Note: the PDK is modified. The flow below ran on IHP SG13G2 with a modified .lib file, in which the cells' delays, pin capacitances and power were randomly rescaled. The results are therefore not those of the original IHP SG13G2. The other PDK files (.lef, .gds, wire RC) are unchanged.

--- config.mk ---
export PLATFORM = ihp-sg13g2
export DESIGN_NAME = window_feeder_flat
export DESIGN_NICKNAME = d
export VERILOG_FILES = /design/src/rtl/coproc_pkg.sv /design/src/rtl/window_feeder_if.sv /design/src/rtl/line_buffer.sv /design/src/rtl/window_feeder.sv /design/src/flat_wrapper.sv
export SDC_FILE = /design/constraint.sdc
export NUM_CORES = 2
export LEC_CHECK = 0
export BUFFER_PORTS_ARGS = -buffer_cell sg13g2_buf_2
export CAP_MARGIN = 0
export CORE_MARGIN = 22
export CORE_UTILIZATION = 45
export DETAILED_ROUTE_END_ITERATION = 10
export GPL_ROUTABILITY_DRIVEN = 0
export LIB_FILES = /design/modified/sg13g2_stdcell_typ_1p20V_25C.lib
export PLACE_DENSITY = 0.66
export SLEW_MARGIN = 20
export SYNTH_ARGS = -nofsm -noshare
export SYNTH_HDL_FRONTEND = slang
export SYNTH_SLANG_ARGS = --single-unit
--- constraint.sdc ---
create_clock -name clk -period 4.83 [get_ports clk]
set_clock_uncertainty 0.05 [all_clocks]
set_input_delay 0.483 -clock clk [delete_from_list [all_inputs] [get_ports clk]]
set_output_delay 0.483 -clock clk [all_outputs]
set_load 0.03 [all_outputs]
--- src/rtl/coproc_pkg.sv ---
// Shared types and constants for the image coprocessor front end.
package coproc_pkg;

    localparam int PIX_W      = 12;
    localparam int WIN_W      = 36;
    localparam int DEF_IMG_W  = 160;
    localparam int DEF_IMG_H  = 120;
    localparam int DEF_ADDR_W = 15;

    typedef enum logic [1:0] {
        IDLE   = 2'd0,
        PRIME  = 2'd1,
        STREAM = 2'd2
    } feeder_state_t;

    typedef logic [PIX_W-1:0] pix_t;

    // One window column: rows y-1, y, y+1 at a single x.
    typedef struct packed {
        pix_t top;
        pix_t mid;
        pix_t bot;
    } win_col_t;

    localparam pix_t             PIX_ZERO = 12'h000;
    localparam win_col_t         COL_ZERO = {PIX_ZERO, PIX_ZERO, PIX_ZERO};
    localparam logic [WIN_W-1:0] WIN_ZERO = 36'h0_0000_0000;

    function automatic logic [WIN_W-1:0] pack_row(input pix_t l, input pix_t c, input pix_t r);
        return {l, c, r};
    endfunction

endpackage

--- src/rtl/window_feeder_if.sv ---
// Source-memory and processing-element signals of the window feeder.
import coproc_pkg::*;

interface window_feeder_if #(parameter int ADDR_W = DEF_ADDR_W);
    logic              go;
    logic              busy;
    logic              src_re;
    logic [ADDR_W-1:0] src_addr;
    pix_t              src_rdata;
    logic [WIN_W-1:0]  rgb_out0;
    logic [WIN_W-1:0]  rgb_out1;
    logic [WIN_W-1:0]  rgb_out2;
    logic              start;
    logic              cnt_start;
    logic              done;

    modport master (
        input  go, src_rdata,
        output busy, src_re, src_addr, rgb_out0, rgb_out1, rgb_out2,
               start, cnt_start, done
    );

    modport slave (
        output go, src_rdata,
        input  busy, src_re, src_addr, rgb_out0, rgb_out1, rgb_out2,
               start, cnt_start, done
    );
endinterface

--- src/rtl/line_buffer.sv ---
// IMG_W-deep circular pixel store: read at the pointer, optional write at
// the same slot, pointer advances once per accepted pixel.
import coproc_pkg::*;

module line_buffer #(
    parameter int IMG_W = DEF_IMG_W
) (
    input  logic clk,
    input  logic rst_n,
    input  logic clr,
    input  logic adv,
    input  logic we,
    input  pix_t wdata,
    output pix_t rdata
);

    localparam int              PTR_W    = (IMG_W > 1) ? $clog2(IMG_W) : 1;
    localparam logic [PTR_W-1:0] PTR_ZERO = {PTR_W{1'b0}};
    localparam logic [PTR_W-1:0] PTR_LAST = PTR_W'(IMG_W - 1);

    logic [PTR_W-1:0] ptr_r;
    pix_t             mem_r [IMG_W];

    // Column pointer, wraps at the end of a row.
    always_ff @(posedge clk or negedge rst_n) begin
        if (!rst_n) begin
            ptr_r <= PTR_ZERO;
        end else if (clr) begin
            ptr_r <= PTR_ZERO;
        end else if (adv) begin
            ptr_r <= (ptr_r == PTR_LAST) ? PTR_ZERO : ptr_r + 1'b1;
        end
    end

    // Pixel storage; no reset, stale contents are masked by the window edge logic.
    always_ff @(posedge clk) begin
        if (we) begin
            mem_r[ptr_r] <= wdata;
        end
    end

    assign rdata = mem_r[ptr_r];

endmodule

--- src/rtl/window_feeder.sv ---
// Raster 3x3 window source: streams a frame from image memory once and emits
// one neighbourhood per cycle. Define WINDOW_EDGE_REPLICATE_EN for replicate edges.
import coproc_pkg::*;

module window_feeder #(
    parameter int IMG_W  = DEF_IMG_W,
    parameter int IMG_H  = DEF_IMG_H,
    parameter int ADDR_W = DEF_ADDR_W
) (
    input  logic            clk,
    input  logic            rst_n,
    window_feeder_if.master bus
);

    localparam int XW = $clog2(IMG_W + 1);
    localparam int YW = $clog2(IMG_H + 2);

    localparam logic [ADDR_W-1:0] ADDR_ZERO       = {ADDR_W{1'b0}};
    localparam logic [ADDR_W-1:0] ADDR_PRIME_LAST = ADDR_W'(IMG_W + 1);
    localparam logic [ADDR_W-1:0] ADDR_LAST       = ADDR_W'(IMG_W * IMG_H - 1);
    localparam logic [XW-1:0]     X_ZERO          = {XW{1'b0}};
    localparam logic [XW-1:0]     X_LAST          = XW'(IMG_W - 1);
    localparam logic [YW-1:0]     Y_ZERO          = {YW{1'b0}};
    localparam logic [YW-1:0]     Y_ONE           = YW'(1);
    localparam logic [YW-1:0]     Y_LAST          = YW'(IMG_H - 1);

    feeder_state_t     state_r;
    logic              busy_r;
    logic              start_r;
    logic              cnt_start_r;
    logic              done_r;
    logic              src_re_r;
    logic [ADDR_W-1:0] src_addr_r;

    // Arrival side: (px_r, py_r) is the pixel on src_rdata this cycle; it keeps
    // running past the last read so the bottom rows can be drained.
    logic              arr_vld_r;
    logic [XW-1:0]     px_r;
    logic [YW-1:0]     py_r;
    logic [XW-1:0]     cx_r;
    logic [YW-1:0]     cy_r;
    logic              sel_r;

    win_col_t          col_left_r;
    win_col_t          col_mid_r;
    win_col_t          col_new_s;
    logic [WIN_W-1:0]  rgb0_r;
    logic [WIN_W-1:0]  rgb1_r;
    logic [WIN_W-1:0]  rgb2_r;

    pix_t              lb0_rd_s;
    pix_t              lb1_rd_s;
    pix_t              newer_s;
    pix_t              older_s;
    logic              lb0_we_s;
    logic              lb1_we_s;
    logic              go_acc_s;
    logic              win_vld_s;
    logic              last_win_s;

    win_col_t          cols_s [3];
    pix_t              rows_s [3][3];
    pix_t              fld_s  [3][3];

    assign go_acc_s   = (state_r == IDLE) && bus.go;
    assign win_vld_s  = arr_vld_r && ((py_r > Y_ONE) || ((py_r == Y_ONE) && (px_r != X_ZERO)));
    assign last_win_s = (cx_r == X_LAST) && (cy_r == Y_LAST);

    // sel_r names the buffer holding the most recent complete row; the other
    // holds the row before and is overwritten by the incoming row.
    assign newer_s   = sel_r ? lb1_rd_s : lb0_rd_s;
    assign older_s   = sel_r ? lb0_rd_s : lb1_rd_s;
    assign lb0_we_s  = arr_vld_r & sel_r;
    assign lb1_we_s  = arr_vld_r & ~sel_r;
    assign col_new_s = {older_s, newer_s, bus.src_rdata};

    line_buffer #(.IMG_W(IMG_W)) u_lb0 (
        .clk   (clk),
        .rst_n (rst_n),
        .clr   (go_acc_s),
        .adv   (arr_vld_r),
        .we    (lb0_we_s),
        .wdata (bus.src_rdata),
        .rdata (lb0_rd_s)
    );

    line_buffer #(.IMG_W(IMG_W)) u_lb1 (
        .clk   (clk),
        .rst_n (rst_n),
        .clr   (go_acc_s),
        .adv   (arr_vld_r),
        .we    (lb1_we_s),
        .wdata (bus.src_rdata),
        .rdata (lb1_rd_s)
    );

    // Frame sequencing, read address generation and arrival/centre tracking.
    always_ff @(posedge clk or negedge rst_n) begin
        if (!rst_n) begin
            state_r     <= IDLE;
            busy_r      <= 1'b0;
            start_r     <= 1'b0;
            cnt_start_r <= 1'b0;
            done_r      <= 1'b0;
            src_re_r    <= 1'b0;
            src_addr_r  <= ADDR_ZERO;
            arr_vld_r   <= 1'b0;
            px_r        <= X_ZERO;
            py_r        <= Y_ZERO;
            cx_r        <= X_ZERO;
            cy_r        <= Y_ZERO;
            sel_r       <= 1'b0;
        end else begin
            start_r     <= 1'b0;
            cnt_start_r <= 1'b0;
            done_r      <= 1'b0;

            if (src_re_r) begin
                if (src_addr_r == ADDR_LAST) begin
                    src_re_r   <= 1'b0;
                    src_addr_r <= ADDR_ZERO;
                end else begin
                    src_addr_r <= src_addr_r + 1'b1;
                end
            end

            if (arr_vld_r) begin
                if (px_r == X_LAST) begin
                    px_r  <= X_ZERO;
                    py_r  <= py_r + 1'b1;
                    sel_r <= ~sel_r;
                end else begin
                    px_r <= px_r + 1'b1;
                end
                // Pixel (0,1) arriving means the first window is computed next cycle.
                if ((py_r == Y_ONE) && (px_r == X_ZERO)) begin
                    cnt_start_r <= 1'b1;
                end
                if (win_vld_s) begin
                    if (last_win_s) begin
                        done_r    <= 1'b1;
                        arr_vld_r <= 1'b0;
                    end
                    if (cx_r == X_LAST) begin
                        cx_r <= X_ZERO;
                        cy_r <= cy_r + 1'b1;
                    end else begin
                        cx_r <= cx_r + 1'b1;
                    end
                end
            end

            case (state_r)
                IDLE: begin
                    if (bus.go) begin
                        state_r    <= PRIME;
                        busy_r     <= 1'b1;
                        start_r    <= 1'b1;
                        src_re_r   <= 1'b1;
                        src_addr_r <= ADDR_ZERO;
                        px_r       <= X_ZERO;
                        py_r       <= Y_ZERO;
                        cx_r       <= X_ZERO;
                        cy_r       <= Y_ZERO;
                    end
                end
                PRIME: begin
                    if (start_r) begin
                        arr_vld_r <= 1'b1;
                    end
                    if (src_addr_r == ADDR_PRIME_LAST) begin
                        state_r <= STREAM;
                    end
                end
                STREAM: begin
                    if (done_r) begin
                        state_r <= IDLE;
                        busy_r  <= 1'b0;
                    end
                end
                default: begin
                    state_r <= IDLE;
                    busy_r  <= 1'b0;
                end
            endcase
        end
    end

    // Two-column history feeding the left and centre window columns.
    always_ff @(posedge clk or negedge rst_n) begin
        if (!rst_n) begin
            col_left_r <= COL_ZERO;
            col_mid_r  <= COL_ZERO;
        end else if (arr_vld_r) begin
            col_left_r <= col_mid_r;
            col_mid_r  <= col_new_s;
        end
    end

    // Edge treatment: rows are fixed first, then columns.
    always_comb begin
        cols_s[0] = col_left_r;
        cols_s[1] = col_mid_r;
        cols_s[2] = col_new_s;
        for (int c = 0; c < 3; c++) begin
`ifdef WINDOW_EDGE_REPLICATE_EN
            rows_s[0][c] = (cy_r == Y_ZERO) ? cols_s[c].mid : cols_s[c].top;
            rows_s[2][c] = (cy_r == Y_LAST) ? cols_s[c].mid : cols_s[c].bot;
`else
            rows_s[0][c] = (cy_r == Y_ZERO) ? PIX_ZERO : cols_s[c].top;
            rows_s[2][c] = (cy_r == Y_LAST) ? PIX_ZERO : cols_s[c].bot;
`endif
            rows_s[1][c] = cols_s[c].mid;
        end
        for (int r = 0; r < 3; r++) begin
`ifdef WINDOW_EDGE_REPLICATE_EN
            fld_s[r][0] = (cx_r == X_ZERO) ? rows_s[r][1] : rows_s[r][0];
            fld_s[r][2] = (cx_r == X_LAST) ? rows_s[r][1] : rows_s[r][2];
`else
            fld_s[r][0] = (cx_r == X_ZERO) ? PIX_ZERO : rows_s[r][0];
            fld_s[r][2] = (cx_r == X_LAST) ? PIX_ZERO : rows_s[r][2];
`endif
            fld_s[r][1] = rows_s[r][1];
        end
    end

    // Registered window outputs, zero whenever no window is presented.
    always_ff @(posedge clk or negedge rst_n) begin
        if (!rst_n) begin
            rgb0_r <= WIN_ZERO;
            rgb1_r <= WIN_ZERO;
            rgb2_r <= WIN_ZERO;
        end else if (win_vld_s) begin
            rgb0_r <= pack_row(fld_s[0][0], fld_s[0][1], fld_s[0][2]);
            rgb1_r <= pack_row(fld_s[1][0], fld_s[1][1], fld_s[1][2]);
            rgb2_r <= pack_row(fld_s[2][0], fld_s[2][1], fld_s[2][2]);
        end else begin
            rgb0_r <= WIN_ZERO;
            rgb1_r <= WIN_ZERO;
            rgb2_r <= WIN_ZERO;
        end
    end

    assign bus.busy      = busy_r;
    assign bus.start     = start_r;
    assign bus.cnt_start = cnt_start_r;
    assign bus.done      = done_r;
    assign bus.src_re    = src_re_r;
    assign bus.src_addr  = src_addr_r;
    assign bus.rgb_out0  = rgb0_r;
    assign bus.rgb_out1  = rgb1_r;
    assign bus.rgb_out2  = rgb2_r;

endmodule

--- src/flat_wrapper.sv ---
// flat-port wrapper written by rule: the top's interface ports become plain ports
module window_feeder_flat 
#(
    parameter int IMG_W  = DEF_IMG_W,
    parameter int IMG_H  = DEF_IMG_H,
    parameter int ADDR_W = DEF_ADDR_W
)
  (clk, rst_n, bus_go, bus_src_rdata, bus_busy, bus_src_re, bus_src_addr, bus_rgb_out0, bus_rgb_out1, bus_rgb_out2, bus_start, bus_cnt_start, bus_done);
  window_feeder_if #(.ADDR_W(ADDR_W)) bus_i ();
  input  logic clk;
  input  logic rst_n;
  input wire logic [$bits(bus_i.go)-1:0] bus_go;
  input wire logic [$bits(bus_i.src_rdata)-1:0] bus_src_rdata;
  output wire logic [$bits(bus_i.busy)-1:0] bus_busy;
  output wire logic [$bits(bus_i.src_re)-1:0] bus_src_re;
  output wire logic [$bits(bus_i.src_addr)-1:0] bus_src_addr;
  output wire logic [$bits(bus_i.rgb_out0)-1:0] bus_rgb_out0;
  output wire logic [$bits(bus_i.rgb_out1)-1:0] bus_rgb_out1;
  output wire logic [$bits(bus_i.rgb_out2)-1:0] bus_rgb_out2;
  output wire logic [$bits(bus_i.start)-1:0] bus_start;
  output wire logic [$bits(bus_i.cnt_start)-1:0] bus_cnt_start;
  output wire logic [$bits(bus_i.done)-1:0] bus_done;
  assign bus_i.go = bus_go;
  assign bus_i.src_rdata = bus_src_rdata;
  assign bus_busy = bus_i.busy;
  assign bus_src_re = bus_i.src_re;
  assign bus_src_addr = bus_i.src_addr;
  assign bus_rgb_out0 = bus_i.rgb_out0;
  assign bus_rgb_out1 = bus_i.rgb_out1;
  assign bus_rgb_out2 = bus_i.rgb_out2;
  assign bus_start = bus_i.start;
  assign bus_cnt_start = bus_i.cnt_start;
  assign bus_done = bus_i.done;
  window_feeder #(.IMG_W(IMG_W), .IMG_H(IMG_H), .ADDR_W(ADDR_W)) u_core (.clk(clk), .rst_n(rst_n), .bus(bus_i));
endmodule
--- ihp-sg13g2_excerpts/config.mk ---
# Excerpt of ihp-sg13g2/config.mk
# The design's config.mk overrides what is set with ?=.
export DONT_USE_CELLS += \
sg13g2_lgcp_1 \
sg13g2_sighold \
sg13g2_slgcp_1 \
sg13g2_dfrbp_2
export MIN_ROUTING_LAYER    ?= Metal2
export MAX_ROUTING_LAYER    ?= Metal5
--- ihp-sg13g2_excerpts/tech.lef ---
# Excerpt of ihp-sg13g2/lef/sg13g2_tech.lef
LAYER Metal2
  TYPE ROUTING ;
  DIRECTION VERTICAL ;
  PITCH 0.48 ;
  WIDTH 0.20 ;
END Metal2
LAYER Metal3
  TYPE ROUTING ;
  DIRECTION HORIZONTAL ;
  PITCH 0.42 ;
  WIDTH 0.20 ;
END Metal3
LAYER Metal4
  TYPE ROUTING ;
  DIRECTION VERTICAL ;
  PITCH 0.48 ;
  WIDTH 0.20 ;
END Metal4
LAYER Metal5
  TYPE ROUTING ;
  DIRECTION HORIZONTAL ;
  PITCH 0.42 ;
  WIDTH 0.20 ;
END Metal5
# Excerpt of ihp-sg13g2/lef/sg13g2_stdcell.lef
SITE CoreSite
  CLASS CORE ;
  SIZE 0.48 BY 3.78 ;
END CoreSite
--- ihp-sg13g2_excerpts/setRC.tcl ---
# Excerpt of ihp-sg13g2/setRC.tcl
# kohm/um and pF/um, for estimates until the routed wires are extracted.
set_layer_rc -layer Metal2 -resistance 2.53519E-03 -capacitance 1.69121E-04
set_layer_rc -layer Metal3 -resistance 1.54329E-03 -capacitance 1.82832E-04
set_layer_rc -layer Metal4 -resistance 6.31424E-04 -capacitance 1.66454E-04
set_layer_rc -layer Metal5 -resistance 6.84051E-04 -capacitance 8.57431E-05
set_wire_rc -signal -resistance 2.07259E-03 -capacitance 1.73072E-04
set_wire_rc -clock -resistance 2.48603E-03 -capacitance 1.44812E-04
--- ihp-sg13g2_excerpts/modified/cells.lib ---
/* modified .lib: these are not the original PDK's values */
/* An excerpt, not the whole library; the values are the modified ones that the flow read. Cells:
   for some kinds of gate, the type with the most instances after synthesis. It also covers part of
   the worst setup path after synthesis. Delay tables are given for some arcs of that path, cut to
   the rows and columns near its slews and loads. Of an arc's conditions, only those that set its
   delay on the path are kept. The other tables are samples, cut to their first index points. Other
   cells, attributes and tables are omitted. */
/* /design/modified/sg13g2_stdcell_typ_1p20V_25C.lib (modified) */
library (sg13g2_stdcell_typ_1p20V_25C) {
  delay_model : table_lookup;
  capacitive_load_unit (1,pf);
  leakage_power_unit : "1pW";
  time_unit : "1ns";
  voltage_unit : "1V";
  input_threshold_pct_fall : 50;
  input_threshold_pct_rise : 50;
  nom_voltage : 1.2;
  output_threshold_pct_fall : 50;
  output_threshold_pct_rise : 50;
  slew_lower_threshold_pct_fall : 20;
  slew_lower_threshold_pct_rise : 20;
  slew_upper_threshold_pct_fall : 80;
  slew_upper_threshold_pct_rise : 80;
  power_lut_template (POWER_7x7ds1) {
    variable_1 : input_transition_time;
    variable_2 : total_output_net_capacitance;
  }
  lu_table_template (TIMING_DELAY_7x7ds1) {
    variable_1 : input_net_transition;
    variable_2 : total_output_net_capacitance;
  }
  power_lut_template (passive_POWER_7x1ds1) {
    variable_1 : input_transition_time;
  }
  cell (sg13g2_a221oi_1) {
    area : 14.5152;
    pin (Y) {
      direction : "output";
      function : "!((A1*A2)+(B1*B2)+C1)";
      max_capacitance : 0.3;
      timing () {
        related_pin : "B1";
        timing_sense : negative_unate;
        timing_type : combinational;
        when : "(A1 * !A2 * B2 * !C1)";
        cell_rise (TIMING_DELAY_7x7ds1) {
          index_1 ("0.0186, 0.0966");
          index_2 ("0.001, 0.0234");
          values ( \
            "0.0982987, 0.305119", \
            "0.125768, 0.335729" \
          );
        }
      }
    }
    pin (A1) {
      direction : "input";
      capacitance : 0.00296655;
    }
    pin (A2) {
      direction : "input";
      capacitance : 0.00300247;
    }
    pin (B1) {
      direction : "input";
      capacitance : 0.00292453;
    }
    pin (B2) {
      direction : "input";
      capacitance : 0.00302059;
    }
    pin (C1) {
      direction : "input";
      capacitance : 0.0028559;
    }
  }
  cell (sg13g2_a22oi_1) {
    area : 10.8486;
    cell_leakage_power : 159.695;
    pin (Y) {
      direction : "output";
      function : "!((A1*A2)+(B1*B2))";
      max_capacitance : 0.3;
    }
    pin (A1) {
      direction : "input";
      capacitance : 0.00310361;
    }
    pin (A2) {
      direction : "input";
      capacitance : 0.00309569;
    }
    pin (B1) {
      direction : "input";
      capacitance : 0.00303787;
    }
    pin (B2) {
      direction : "input";
      capacitance : 0.00301539;
    }
  }
  cell (sg13g2_and2_1) {
    area : 9.072;
    cell_leakage_power : 199.535;
    pin (X) {
      direction : "output";
      function : "(A*B)";
      max_capacitance : 0.3;
      timing () {
        related_pin : "A";
        timing_sense : positive_unate;
        timing_type : combinational;
        cell_rise (TIMING_DELAY_7x7ds1) {
          index_1 ("0.0186, 0.0966");
          index_2 ("0.001, 0.0234");
          values ( \
            "0.0583418, 0.118872", \
            "0.0866687, 0.148056" \
          );
        }
      }
    }
    pin (A) {
      direction : "input";
      capacitance : 0.0031782;
    }
    pin (B) {
      direction : "input";
      capacitance : 0.00317015;
    }
  }
  cell (sg13g2_buf_1) {
    area : 7.2576;
    cell_leakage_power : 176.507;
    pin (X) {
      direction : "output";
      function : "A";
      max_capacitance : 0.3;
      internal_power () {
        related_pin : "A";
        rise_power (POWER_7x7ds1) {
          index_1 ("0.0186, 0.0966");
          index_2 ("0.001, 0.0234, 0.039");
          values ( \
            "0.00554299, 0.00594069, 0.00593047", \
            "0.00527976, 0.00560574, 0.00568023" \
          );
        }
      }
    }
    pin (A) {
      direction : "input";
      capacitance : 0.0028066;
    }
  }
  cell (sg13g2_buf_4) {
    area : 14.5152;
    pin (X) {
      direction : "output";
      function : "A";
      max_capacitance : 1.2;
      timing () {
        related_pin : "A";
        timing_sense : positive_unate;
        timing_type : combinational;
        cell_rise (TIMING_DELAY_7x7ds1) {
          index_1 ("0.0186, 0.0966, 0.174, 0.3294");
          index_2 ("0.0936, 0.156, 0.2592");
          values ( \
            "0.156725, 0.203829, 0.28068", \
            "0.202609, 0.249467, 0.326483", \
            "0.236827, 0.283505, 0.360235", \
            "0.289592, 0.335089, 0.411858" \
          );
        }
      }
    }
    pin (A) {
      direction : "input";
      capacitance : 0.00459067;
    }
  }
  cell (sg13g2_dfrbpq_1) {
    area : 48.9888;
    cell_leakage_power : 1097.61;
    pin (Q) {
      direction : "output";
      function : "IQ";
      max_capacitance : 0.3;
      timing () {
        related_pin : "CLK";
        timing_sense : non_unate;
        timing_type : rising_edge;
        cell_rise (TIMING_DELAY_7x7ds1) {
          index_1 ("0.0186, 0.0966");
          index_2 ("0.001, 0.0234");
          values ( \
            "0.151623, 0.214909", \
            "0.188067, 0.251911" \
          );
        }
      }
    }
    pin (CLK) {
      direction : "input";
      capacitance : 0.00384986;
      internal_power () {
        rise_power (passive_POWER_7x1ds1) {
          index_1 ("0.0186, 0.0966, 0.174");
          values ( \
            "0.00872697, 0.0084218, 0.00844265" \
          );
        }
      }
    }
    pin (D) {
      direction : "input";
      capacitance : 0.00197327;
    }
    pin (RESET_B) {
      direction : "input";
      capacitance : 0.00707046;
    }
    ff (IQ,IQN) {
      clear : "RESET_B'";
      clocked_on : "CLK";
      next_state : "D";
    }
  }
  cell (sg13g2_inv_1) {
    area : 5.4432;
    cell_leakage_power : 129.157;
    pin (Y) {
      direction : "output";
      function : "!(A)";
      max_capacitance : 0.3;
      timing () {
        related_pin : "A";
        timing_sense : negative_unate;
        timing_type : combinational;
        cell_rise (TIMING_DELAY_7x7ds1) {
          index_1 ("0.0186, 0.0966, 0.174");
          index_2 ("0.001, 0.0234");
          values ( \
            "0.0170687, 0.0704644", \
            "0.0330617, 0.105725", \
            "0.0410512, 0.133655" \
          );
        }
      }
    }
    pin (A) {
      direction : "input";
      capacitance : 0.00344094;
    }
  }
  cell (sg13g2_mux2_1) {
    area : 18.144;
    cell_leakage_power : 411.386;
    pin (X) {
      direction : "output";
      function : "(!S*A0)+(S*A1)";
      max_capacitance : 0.3;
      internal_power () {
        related_pin : "S";
        rise_power (POWER_7x7ds1) {
          index_1 ("0.0186, 0.0966");
          index_2 ("0.001, 0.0234");
          values ( \
            "0.00626297, 0.00652559", \
            "0.00619995, 0.00644924" \
          );
        }
      }
    }
    pin (A0) {
      direction : "input";
      capacitance : 0.00389277;
    }
    pin (A1) {
      direction : "input";
      capacitance : 0.00403845;
    }
    pin (S) {
      direction : "input";
      capacitance : 0.00707043;
    }
  }
  cell (sg13g2_mux4_1) {
    area : 38.1024;
    pin (X) {
      direction : "output";
      function : "(A0*(!S0*!S1))+(A1*(S0*!S1))+(A2*(!S0*S1))+(A3*(S0*S1))";
      max_capacitance : 0.3;
      timing () {
        related_pin : "S0";
        timing_sense : negative_unate;
        timing_type : combinational;
        when : "(A2 * !A3 * S1)";
        cell_fall (TIMING_DELAY_7x7ds1) {
          index_1 ("0.0966, 0.174");
          index_2 ("0.001, 0.0234, 0.039");
          values ( \
            "0.159411, 0.214357, 0.241784", \
            "0.176586, 0.231472, 0.258601" \
          );
        }
      }
    }
    pin (A0) {
      direction : "input";
      capacitance : 0.00389536;
    }
    pin (A1) {
      direction : "input";
      capacitance : 0.00386364;
    }
    pin (A2) {
      direction : "input";
      capacitance : 0.00389347;
    }
    pin (A3) {
      direction : "input";
      capacitance : 0.00397993;
    }
    pin (S0) {
      direction : "input";
      capacitance : 0.0115483;
    }
    pin (S1) {
      direction : "input";
      capacitance : 0.00702527;
    }
  }
  cell (sg13g2_nand2b_1) {
    area : 9.072;
    cell_leakage_power : 275.243;
    pin (Y) {
      direction : "output";
      function : "!(!A_N*B)";
      max_capacitance : 0.3;
      timing () {
        related_pin : "A_N";
        timing_sense : positive_unate;
        timing_type : combinational;
        cell_rise (TIMING_DELAY_7x7ds1) {
          index_1 ("0.0186, 0.0966");
          index_2 ("0.001, 0.0234");
          values ( \
            "0.0552153, 0.124617", \
            "0.0905676, 0.160574" \
          );
        }
      }
    }
    pin (A_N) {
      direction : "input";
      capacitance : 0.00224218;
    }
    pin (B) {
      direction : "input";
      capacitance : 0.00302537;
    }
  }
  cell (sg13g2_nor2_1) {
    area : 7.2576;
    cell_leakage_power : 88.7281;
    pin (Y) {
      direction : "output";
      function : "!(A+B)";
      max_capacitance : 0.3;
    }
    pin (A) {
      direction : "input";
      capacitance : 0.00443939;
    }
    pin (B) {
      direction : "input";
      capacitance : 0.00426183;
    }
  }
  cell (sg13g2_nor3_1) {
    area : 9.072;
    pin (Y) {
      direction : "output";
      function : "!(A+B+C)";
      max_capacitance : 0.3;
      timing () {
        related_pin : "B";
        timing_sense : negative_unate;
        timing_type : combinational;
        cell_fall (TIMING_DELAY_7x7ds1) {
          index_1 ("0.0966, 0.174, 0.3294");
          index_2 ("0.001, 0.0234, 0.039");
          values ( \
            "0.0427583, 0.0950296, 0.122601", \
            "0.0549672, 0.122203, 0.154496", \
            "0.0712057, 0.163131, 0.204349" \
          );
        }
      }
    }
    pin (A) {
      direction : "input";
      capacitance : 0.00439603;
    }
    pin (B) {
      direction : "input";
      capacitance : 0.0044125;
    }
    pin (C) {
      direction : "input";
      capacitance : 0.00423219;
    }
  }
  cell (sg13g2_o21ai_1) {
    area : 9.072;
    cell_leakage_power : 176.03;
    pin (Y) {
      direction : "output";
      function : "!((A1+A2)*B1)";
      max_capacitance : 0.3;
      timing () {
        related_pin : "A2";
        timing_sense : negative_unate;
        timing_type : combinational;
        cell_fall (TIMING_DELAY_7x7ds1) {
          index_1 ("0.0186, 0.0966");
          index_2 ("0.001, 0.0234");
          values ( \
            "0.0314579, 0.106938", \
            "0.0500525, 0.134993" \
          );
        }
      }
    }
    pin (A1) {
      direction : "input";
      capacitance : 0.00461902;
    }
    pin (A2) {
      direction : "input";
      capacitance : 0.00457662;
    }
    pin (B1) {
      direction : "input";
      capacitance : 0.00439719;
    }
  }
  cell (sg13g2_or4_1) {
    area : 14.5152;
    cell_leakage_power : 227.119;
    pin (X) {
      direction : "output";
      function : "(A+B+C+D)";
      max_capacitance : 0.3;
      timing () {
        related_pin : "A";
        timing_sense : positive_unate;
        timing_type : combinational;
        cell_rise (TIMING_DELAY_7x7ds1) {
          index_1 ("0.0186, 0.0966, 0.174");
          index_2 ("0.001, 0.0234, 0.039");
          values ( \
            "0.0493115, 0.100149, 0.132404", \
            "0.0807599, 0.131486, 0.163752", \
            "0.102491, 0.154119, 0.186268" \
          );
        }
      }
    }
    pin (A) {
      direction : "input";
      capacitance : 0.00295015;
    }
    pin (B) {
      direction : "input";
      capacitance : 0.00284675;
    }
    pin (C) {
      direction : "input";
      capacitance : 0.0028094;
    }
    pin (D) {
      direction : "input";
      capacitance : 0.00271581;
    }
  }
  cell (sg13g2_tiehi) {
    area : 7.2576;
    cell_leakage_power : 76.0666;
    pin (L_HI) {
      direction : "output";
      function : "1";
    }
  }
  cell (sg13g2_xor2_1) {
    area : 14.5152;
    cell_leakage_power : 380.723;
    pin (X) {
      direction : "output";
      function : "(A^B)";
      max_capacitance : 0.3;
      timing () {
        related_pin : "A";
        timing_sense : non_unate;
        timing_type : combinational;
        cell_rise (TIMING_DELAY_7x7ds1) {
          index_1 ("0.0186, 0.0966");
          index_2 ("0.001, 0.0234, 0.039");
          values ( \
            "0.060488, 0.196387, 0.289464", \
            "0.0899598, 0.23048, 0.32386" \
          );
        }
      }
    }
    pin (A) {
      direction : "input";
      capacitance : 0.00775611;
    }
    pin (B) {
      direction : "input";
      capacitance : 0.00693307;
    }
  }
}
# results with the modified .lib
-- The excerpt's cells in the synthesized netlist
- instances and area (library cell ; number ; area of all instances (um^2)):
    mux2_1 ; 4179 ; 75823.8
    dfrbpq_1 ; 4090 ; 200364.2
    mux4_1 ; 669 ; 25490.5
    buf_1 ; 612 ; 4441.7
    buf_4 ; 519 ; 7533.4
    nor2_1 ; 491 ; 3563.5
    nand2b_1 ; 440 ; 3991.7
    o21ai_1 ; 431 ; 3910.0
    a22oi_1 ; 327 ; 3547.5
    and2_1 ; 152 ; 1378.9
    a221oi_1 ; 128 ; 1857.9
    inv_1 ; 42 ; 228.6
    nor3_1 ; 40 ; 362.9
    xor2_1 ; 28 ; 406.4
    or4_1 ; 23 ; 333.8
    tiehi ; 1 ; 7.3
    types not in the excerpt (21) ; 1335 ; 14246.7
    total ; 13507 ; 347488.8

-- Cell delays on the worst setup path before layout
No wires, ideal clock.
- kind: register to register
- clock arrival at the launching flip-flop: 0.0000 ns
- arcs (library cell ; pins ; edge in and out ; input transition (ns) ; load (pF) ; cell delay (ns)):
    dfrbpq_1 ; CLK->Q ; rise->rise ; 0.0000 ; 0.0108 ; 0.1706
    buf_8 ; A->X ; rise->rise ; 0.0531 ; 0.0535 ; 0.0998
    buf_8 ; A->X ; rise->rise ; 0.0439 ; 0.0650 ; 0.0998
    buf_8 ; A->X ; rise->rise ; 0.0495 ; 0.1073 ; 0.1206
    buf_4 ; A->X ; rise->rise ; 0.0713 ; 0.1020 ; 0.1940
    buf_4 ; A->X ; rise->rise ; 0.1238 ; 0.0959 ; 0.2163
    mux4_1 ; S0->X ; rise->fall ; 0.1180 ; 0.0029 ; 0.1689
    a221oi_1 ; B1->Y ; fall->rise ; 0.0265 ; 0.0044 ; 0.1325
    nor3_1 ; B->Y ; rise->fall ; 0.1289 ; 0.0044 ; 0.0567
    nor4_1 ; B->Y ; fall->rise ; 0.0462 ; 0.0082 ; 0.1584
    mux2_1 ; A1->X ; rise->rise ; 0.1539 ; 0.0092 ; 0.1029
    o21ai_1 ; A2->Y ; rise->fall ; 0.0404 ; 0.0020 ; 0.0401
- arrival: 1.5606 ns
- required time: 4.6576 ns
- slack: 3.0970 ns

# results with the modified .lib
==> reports/qor_table.md <==
| Quantity | This run | Unit |
|---|---|---|
| Run status | complete, but fails checks | - |
| Violated checks | fanout limit | - |
| Worst r2r path cells | 12 | - |
| Flop-to-flop setup slack | 890 | ps |
| Final period demand of the worst path | 3940 | ps |
| Measured slew at the worst slew-check pin | 1030 | ps |
| Classification of the worst-slack hold path | reg2reg | - |
| Post-synth design cell area | 348000 | um2 |
| Count of standard-cell rows | 232 | - |
| Buffering stage count on the worst path with inverters included | 4 | - |
| Total via count in the routed design | 116000 | - |
| Critical path type | reg2reg | - |
| Post-DRT Antenna Nets | 0 | - |
| Largest stage delay on the critical path | 750 | ps |
| Maximum fanout count along the critical path | 8 | - |
| Final number of setup-violating endpoints | 0 | - |
| Routed length on Metal4 | 24500 | um |
| Top cell by count, worst path | sg13g2_buf_1 | - |
| IO buf count | 142 | - |
| Register clock-pin slew on the reported worst setup and hold paths | 30 | ps |
| Data required time at the worst endpoint | 5310 | ps |
| Placed Area | 372000 | um2 |
| Total DRC errors in the routed layout | 0 | - |
| Metal3 wirelength from detailed routing | 380000 | um |
| Final period util | 81.6 | % |
| Largest area contributor in the netlist | sg13g2_dfrbpq_1 | - |
| Tapcell Cnt | 0 | - |
| I/O pins | 143 | - |
| Fmax | 254 | MHz |
| IR Drop Worst-Case VDD | 7.01 | mV |
| Share of layout cells above drive strength 1 | 5.43 | % |
| Area of the core | 770000 | um2 |
| Flops & latches, synth | 4090 | - |
| Final Routed Wirelength | 786000 | um |
| Cts bufs inserted | 709 | - |
| Most frequent cell after synthesis | sg13g2_mux2_1 | - |
| Most frequently used flop master after synthesis | sg13g2_dfrbpq_1 | - |
| Count of final hold-check violations | 0 | - |
| Mean instance size in the synthesized netlist | 25.7 | um2 |
| Post-layout utilization of the core | 52.5 | % |
| Number of distinct library cells after synthesis | 37 | - |
| Endpoint of the worst register-to-register path | u_core.col_mid_r[30]$_DFFE_PN0P_ | - |
| Count of maximum capacitance violations | 0 | - |
| Largest net degree at the start of global routing | 17 | - |
| CTS tree | done | - |
| Count of routing violations after the opening detailed-route iteration | 6493 | - |
| Global-route wire length before repair | 1100000 | um |
| Leak Pwr | 36300 | nW |
| Antenna violations before repair | 17 | - |
| Total routing usage reported by global routing | 11.5 | % |
| Pins Over Slew Limit | 0 | - |
| Detailed-routing wirelength on Metal2 | 377000 | um |
| Synth top cells by count | 4179 x sg13g2_mux2_1, 4090 x sg13g2_dfrbpq_1, 669 x sg13g2_mux4_1 | - |
| Critical register-to-register path startpoint | u_core.u_lb1.ptr_r[2]$_DFFE_PN0P_ | - |
| Startpoint of the worst setup timing path | u_core.u_lb1.ptr_r[2]$_DFFE_PN0P_ | - |
| Post-route setup TNS | 0 | ps |
| Proportion of synthesized chip area in sequential cells | 57.7 | % |
| Cells taking the most area after synthesis | sg13g2_dfrbpq_1 58%, sg13g2_mux2_1 22%, sg13g2_mux4_1 7.3% | - |
| Critical Path Start Type | flop | - |
| Crit path max-delay cell type | sg13g2_a22oi_1 | - |
| Ordered cell list for the critical path | buf_1 > buf_1 > nand2b_1 > buf_1 > buf_1 > o21ai_1 > or4_1 > nand4_1 > a22oi_1 > nand4_1 > o21ai_1 > o21ai_1 | - |
| Initial Util | 45.1 | % |
| Via count normalized by instance count | 6.31 | - |
| Clock Tree Buf Depth | 5 | - |
| CP Depth | 12 | - |
| Synthesis warning total | 1 | - |
| Chip Width | 923 | um |
| Critical path endpoint | u_core.col_mid_r[30]$_DFFE_PN0P_ | - |
| Number of sinks handled by clock tree synthesis | 4090 | - |
| Die Outline Area | 851000 | um2 |
| Die extent in y | 923 | um |
| Number of cells produced by synthesis | 13500 | - |
| Filler cells | 39200 | - |
| Arrival time at the worst endpoint | 4420 | ps |
| Root buffer cell | sg13g2_buf_16 | - |
| Family of cells with the greatest summed delay on the critical path | simple AND/OR/NAND/NOR gates | - |
| Number of gates given a new drive strength after cts | 0 | - |
| HPWL reported at the end of detailed placement | 598000 | um |
| Post-CTS setup buffer count | 0 | - |
| Area delta synth->final | 16.4 | % |
| Final cell area excluding filler cells | 405000 | um2 |
| Power Density | 254 | nW/um2 |
| Post-layout nets | 18500 | - |
| Sort of element at the end of the critical path | flop | - |
| Worst slew margin relative to its limit | 58.7 | % |
| Max-fanout violation count | 5 | - |
| Unrepaired setup endpoints after global routing | no | - |
| Clock H-tree levels | 7 | - |
| Skew-Pair Late Insertion Delay | 670 | ps |
| DR WL/cell | 42.6 | um |
| TritonRoute pass-1 iters | 5 | - |
| Top cell type's share of synthesized area | 57.7 | % |
| Gr ovfl total | 0 | - |
| Number of global-route vias before repair | 125000 | - |
==> logic make-up (layout without fill, tap and decap cells) <==
group / after synthesis / count (layout) / synth area share [%]
muxes: 4848 / 4848 / 29.2
DFF: 4090 / 4090 / 57.7
and+or+nand+nor: 1866 / 1866 / 4.64
buffers and inverters: 1601 / 2695 / 5.20
AOI/OAI and AO/OA: 1048 / 1048 / 3.13
xor gates and xnor gates: 53 / 53 / 0.221
other: 1 / 3845 / 0.00209
==> metrics by stage <==
| step | hold WS [ps] | total power [mW] | std cells | worst slack [ps] |
|---|---|---|---|---|
| after global routing | 11.0 | 106 | 18400 | 732 |
| after global placement | 205 | 68.8 | 17700 | 1030 |
| after detailed placement | 205 | 68.9 | 17700 | 1050 |
| after CTS | 34.4 | 103 | 18400 | 992 |
| final | 211 | 103 | 18400 | 890 |
| after floorplan | 198 | 61.4 | 17300 | 3100 |
==> flip-flops by register name (all words and copies together) (netlist names), 2 cells and up <==
signal and flops:
u_core.bus.rgb_out0 36, u_core.col_mid_r 36, u_core.px_r 8, u_core.cy_r 7
u_core.bus.rgb_out1 36, u_core.u_lb1.mem_r 1920, u_core.py_r 7, u_core.col_left_r 36
u_core.u_lb0.mem_r 1920, u_core.u_lb1.ptr_r 8, u_core.bus.rgb_out2 36, u_core.u_lb0.ptr_r 8
u_core.bus.src_addr 15, u_core.state_r 2, u_core.cx_r 8
==> routing by layer <==
metal,share of wire [%],GRT usage [%]
Metal5,0.64,0.232
Metal4,3.1,0.592
Metal3,48,20.5
Metal2,48,25.1
==> timing repair <==
item,4_1_cts,5_1_grt
setup endpoints to repair,0,0
hold buffers,9,0
endpoints found under the hold margin,38,0
==> power breakdown <==
group	internal [mW]	switching, mW
clock network	20.8	13.1
registers	42.0	2.50
logic	9.39	15.0
total	72.2	30.5
==> worst min-delay path by stage <==
| stage | from | to | slack (ps) | depth (start not counted) |
|---|---|---|---|---|
| finish | u_core.col_left_r[3]$_DFFE_PN0P_ | u_core.bus.rgb_out2[27]$_DFF_PN0_ | 210 | 1 |
| global route | bus_src_rdata[4] | u_core.u_lb1.mem_r[141][4]$_DFFE_PP_ | 10 | 3 |
| CTS | bus_src_rdata[4] | u_core.u_lb1.mem_r[140][4]$_DFFE_PP_ | 30 | 3 |
| detailed placement | u_core.col_left_r[3]$_DFFE_PN0P_ | u_core.bus.rgb_out2[27]$_DFF_PN0_ | 210 | 1 |
| global placement | u_core.col_left_r[1]$_DFFE_PN0P_ | u_core.bus.rgb_out2[25]$_DFF_PN0_ | 210 | 1 |
| floorplan | u_core.col_left_r[24]$_DFFE_PN0P_ | u_core.bus.rgb_out0[24]$_DFF_PN0_ | 200 | 1 |
==> placed cells by master (no fill, tap or decap), types with 5 or more instances in the layout <==
| master | count |
|---|---|
| sg13g2_buf_2 | 259 |
| sg13g2_dlygate4sd3_1 | 9 |
| sg13g2_dfrbpq_1 | 4090 |
| sg13g2_nand2_1 | 309 |
| sg13g2_buf_1 | 1657 |
| sg13g2_mux2_1 | 4179 |
| sg13g2_mux4_1 | 669 |
| sg13g2_nor3_1 | 40 |
| sg13g2_and4_1 | 18 |
| sg13g2_a221oi_1 | 128 |
| sg13g2_inv_1 | 43 |
| sg13g2_nor2_1 | 491 |
| sg13g2_xor2_1 | 28 |
| sg13g2_or4_1 | 23 |
| sg13g2_antennanp | 5 |
| sg13g2_nor2b_1 | 38 |
| sg13g2_tiehi | 3840 |
| sg13g2_buf_4 | 15 |
| sg13g2_a21o_1 | 22 |
| sg13g2_nand3b_1 | 16 |
| sg13g2_or2_1 | 14 |
| sg13g2_buf_16 | 710 |
| sg13g2_o21ai_1 | 431 |
| sg13g2_nand4_1 | 71 |
| sg13g2_nand3_1 | 170 |
| sg13g2_xnor2_1 | 25 |
| sg13g2_nor2_2 | 8 |
| sg13g2_nor4_1 | 52 |
| sg13g2_and3_1 | 16 |
| sg13g2_a21oi_1 | 140 |
| sg13g2_a22oi_1 | 327 |
| sg13g2_nand2b_1 | 440 |
| sg13g2_and2_1 | 152 |
==> cell type report <==
cell class	instances	area [um2]	share of cell area [%]
Tie cell	3840	27900	6.89
Multi-Input combinational cell	7815	129000	31.9
Inverter	42	229	0.0565
Timing Repair Buffer	1942	14800	3.66
Clock buffer	710	32200	7.96
Antenna cell	5	27.2	0.00673
Sequential cell	4090	200000	49.5
Clock inverter	1	5.44	0.00135
Power figures use the tool's default switching activity.
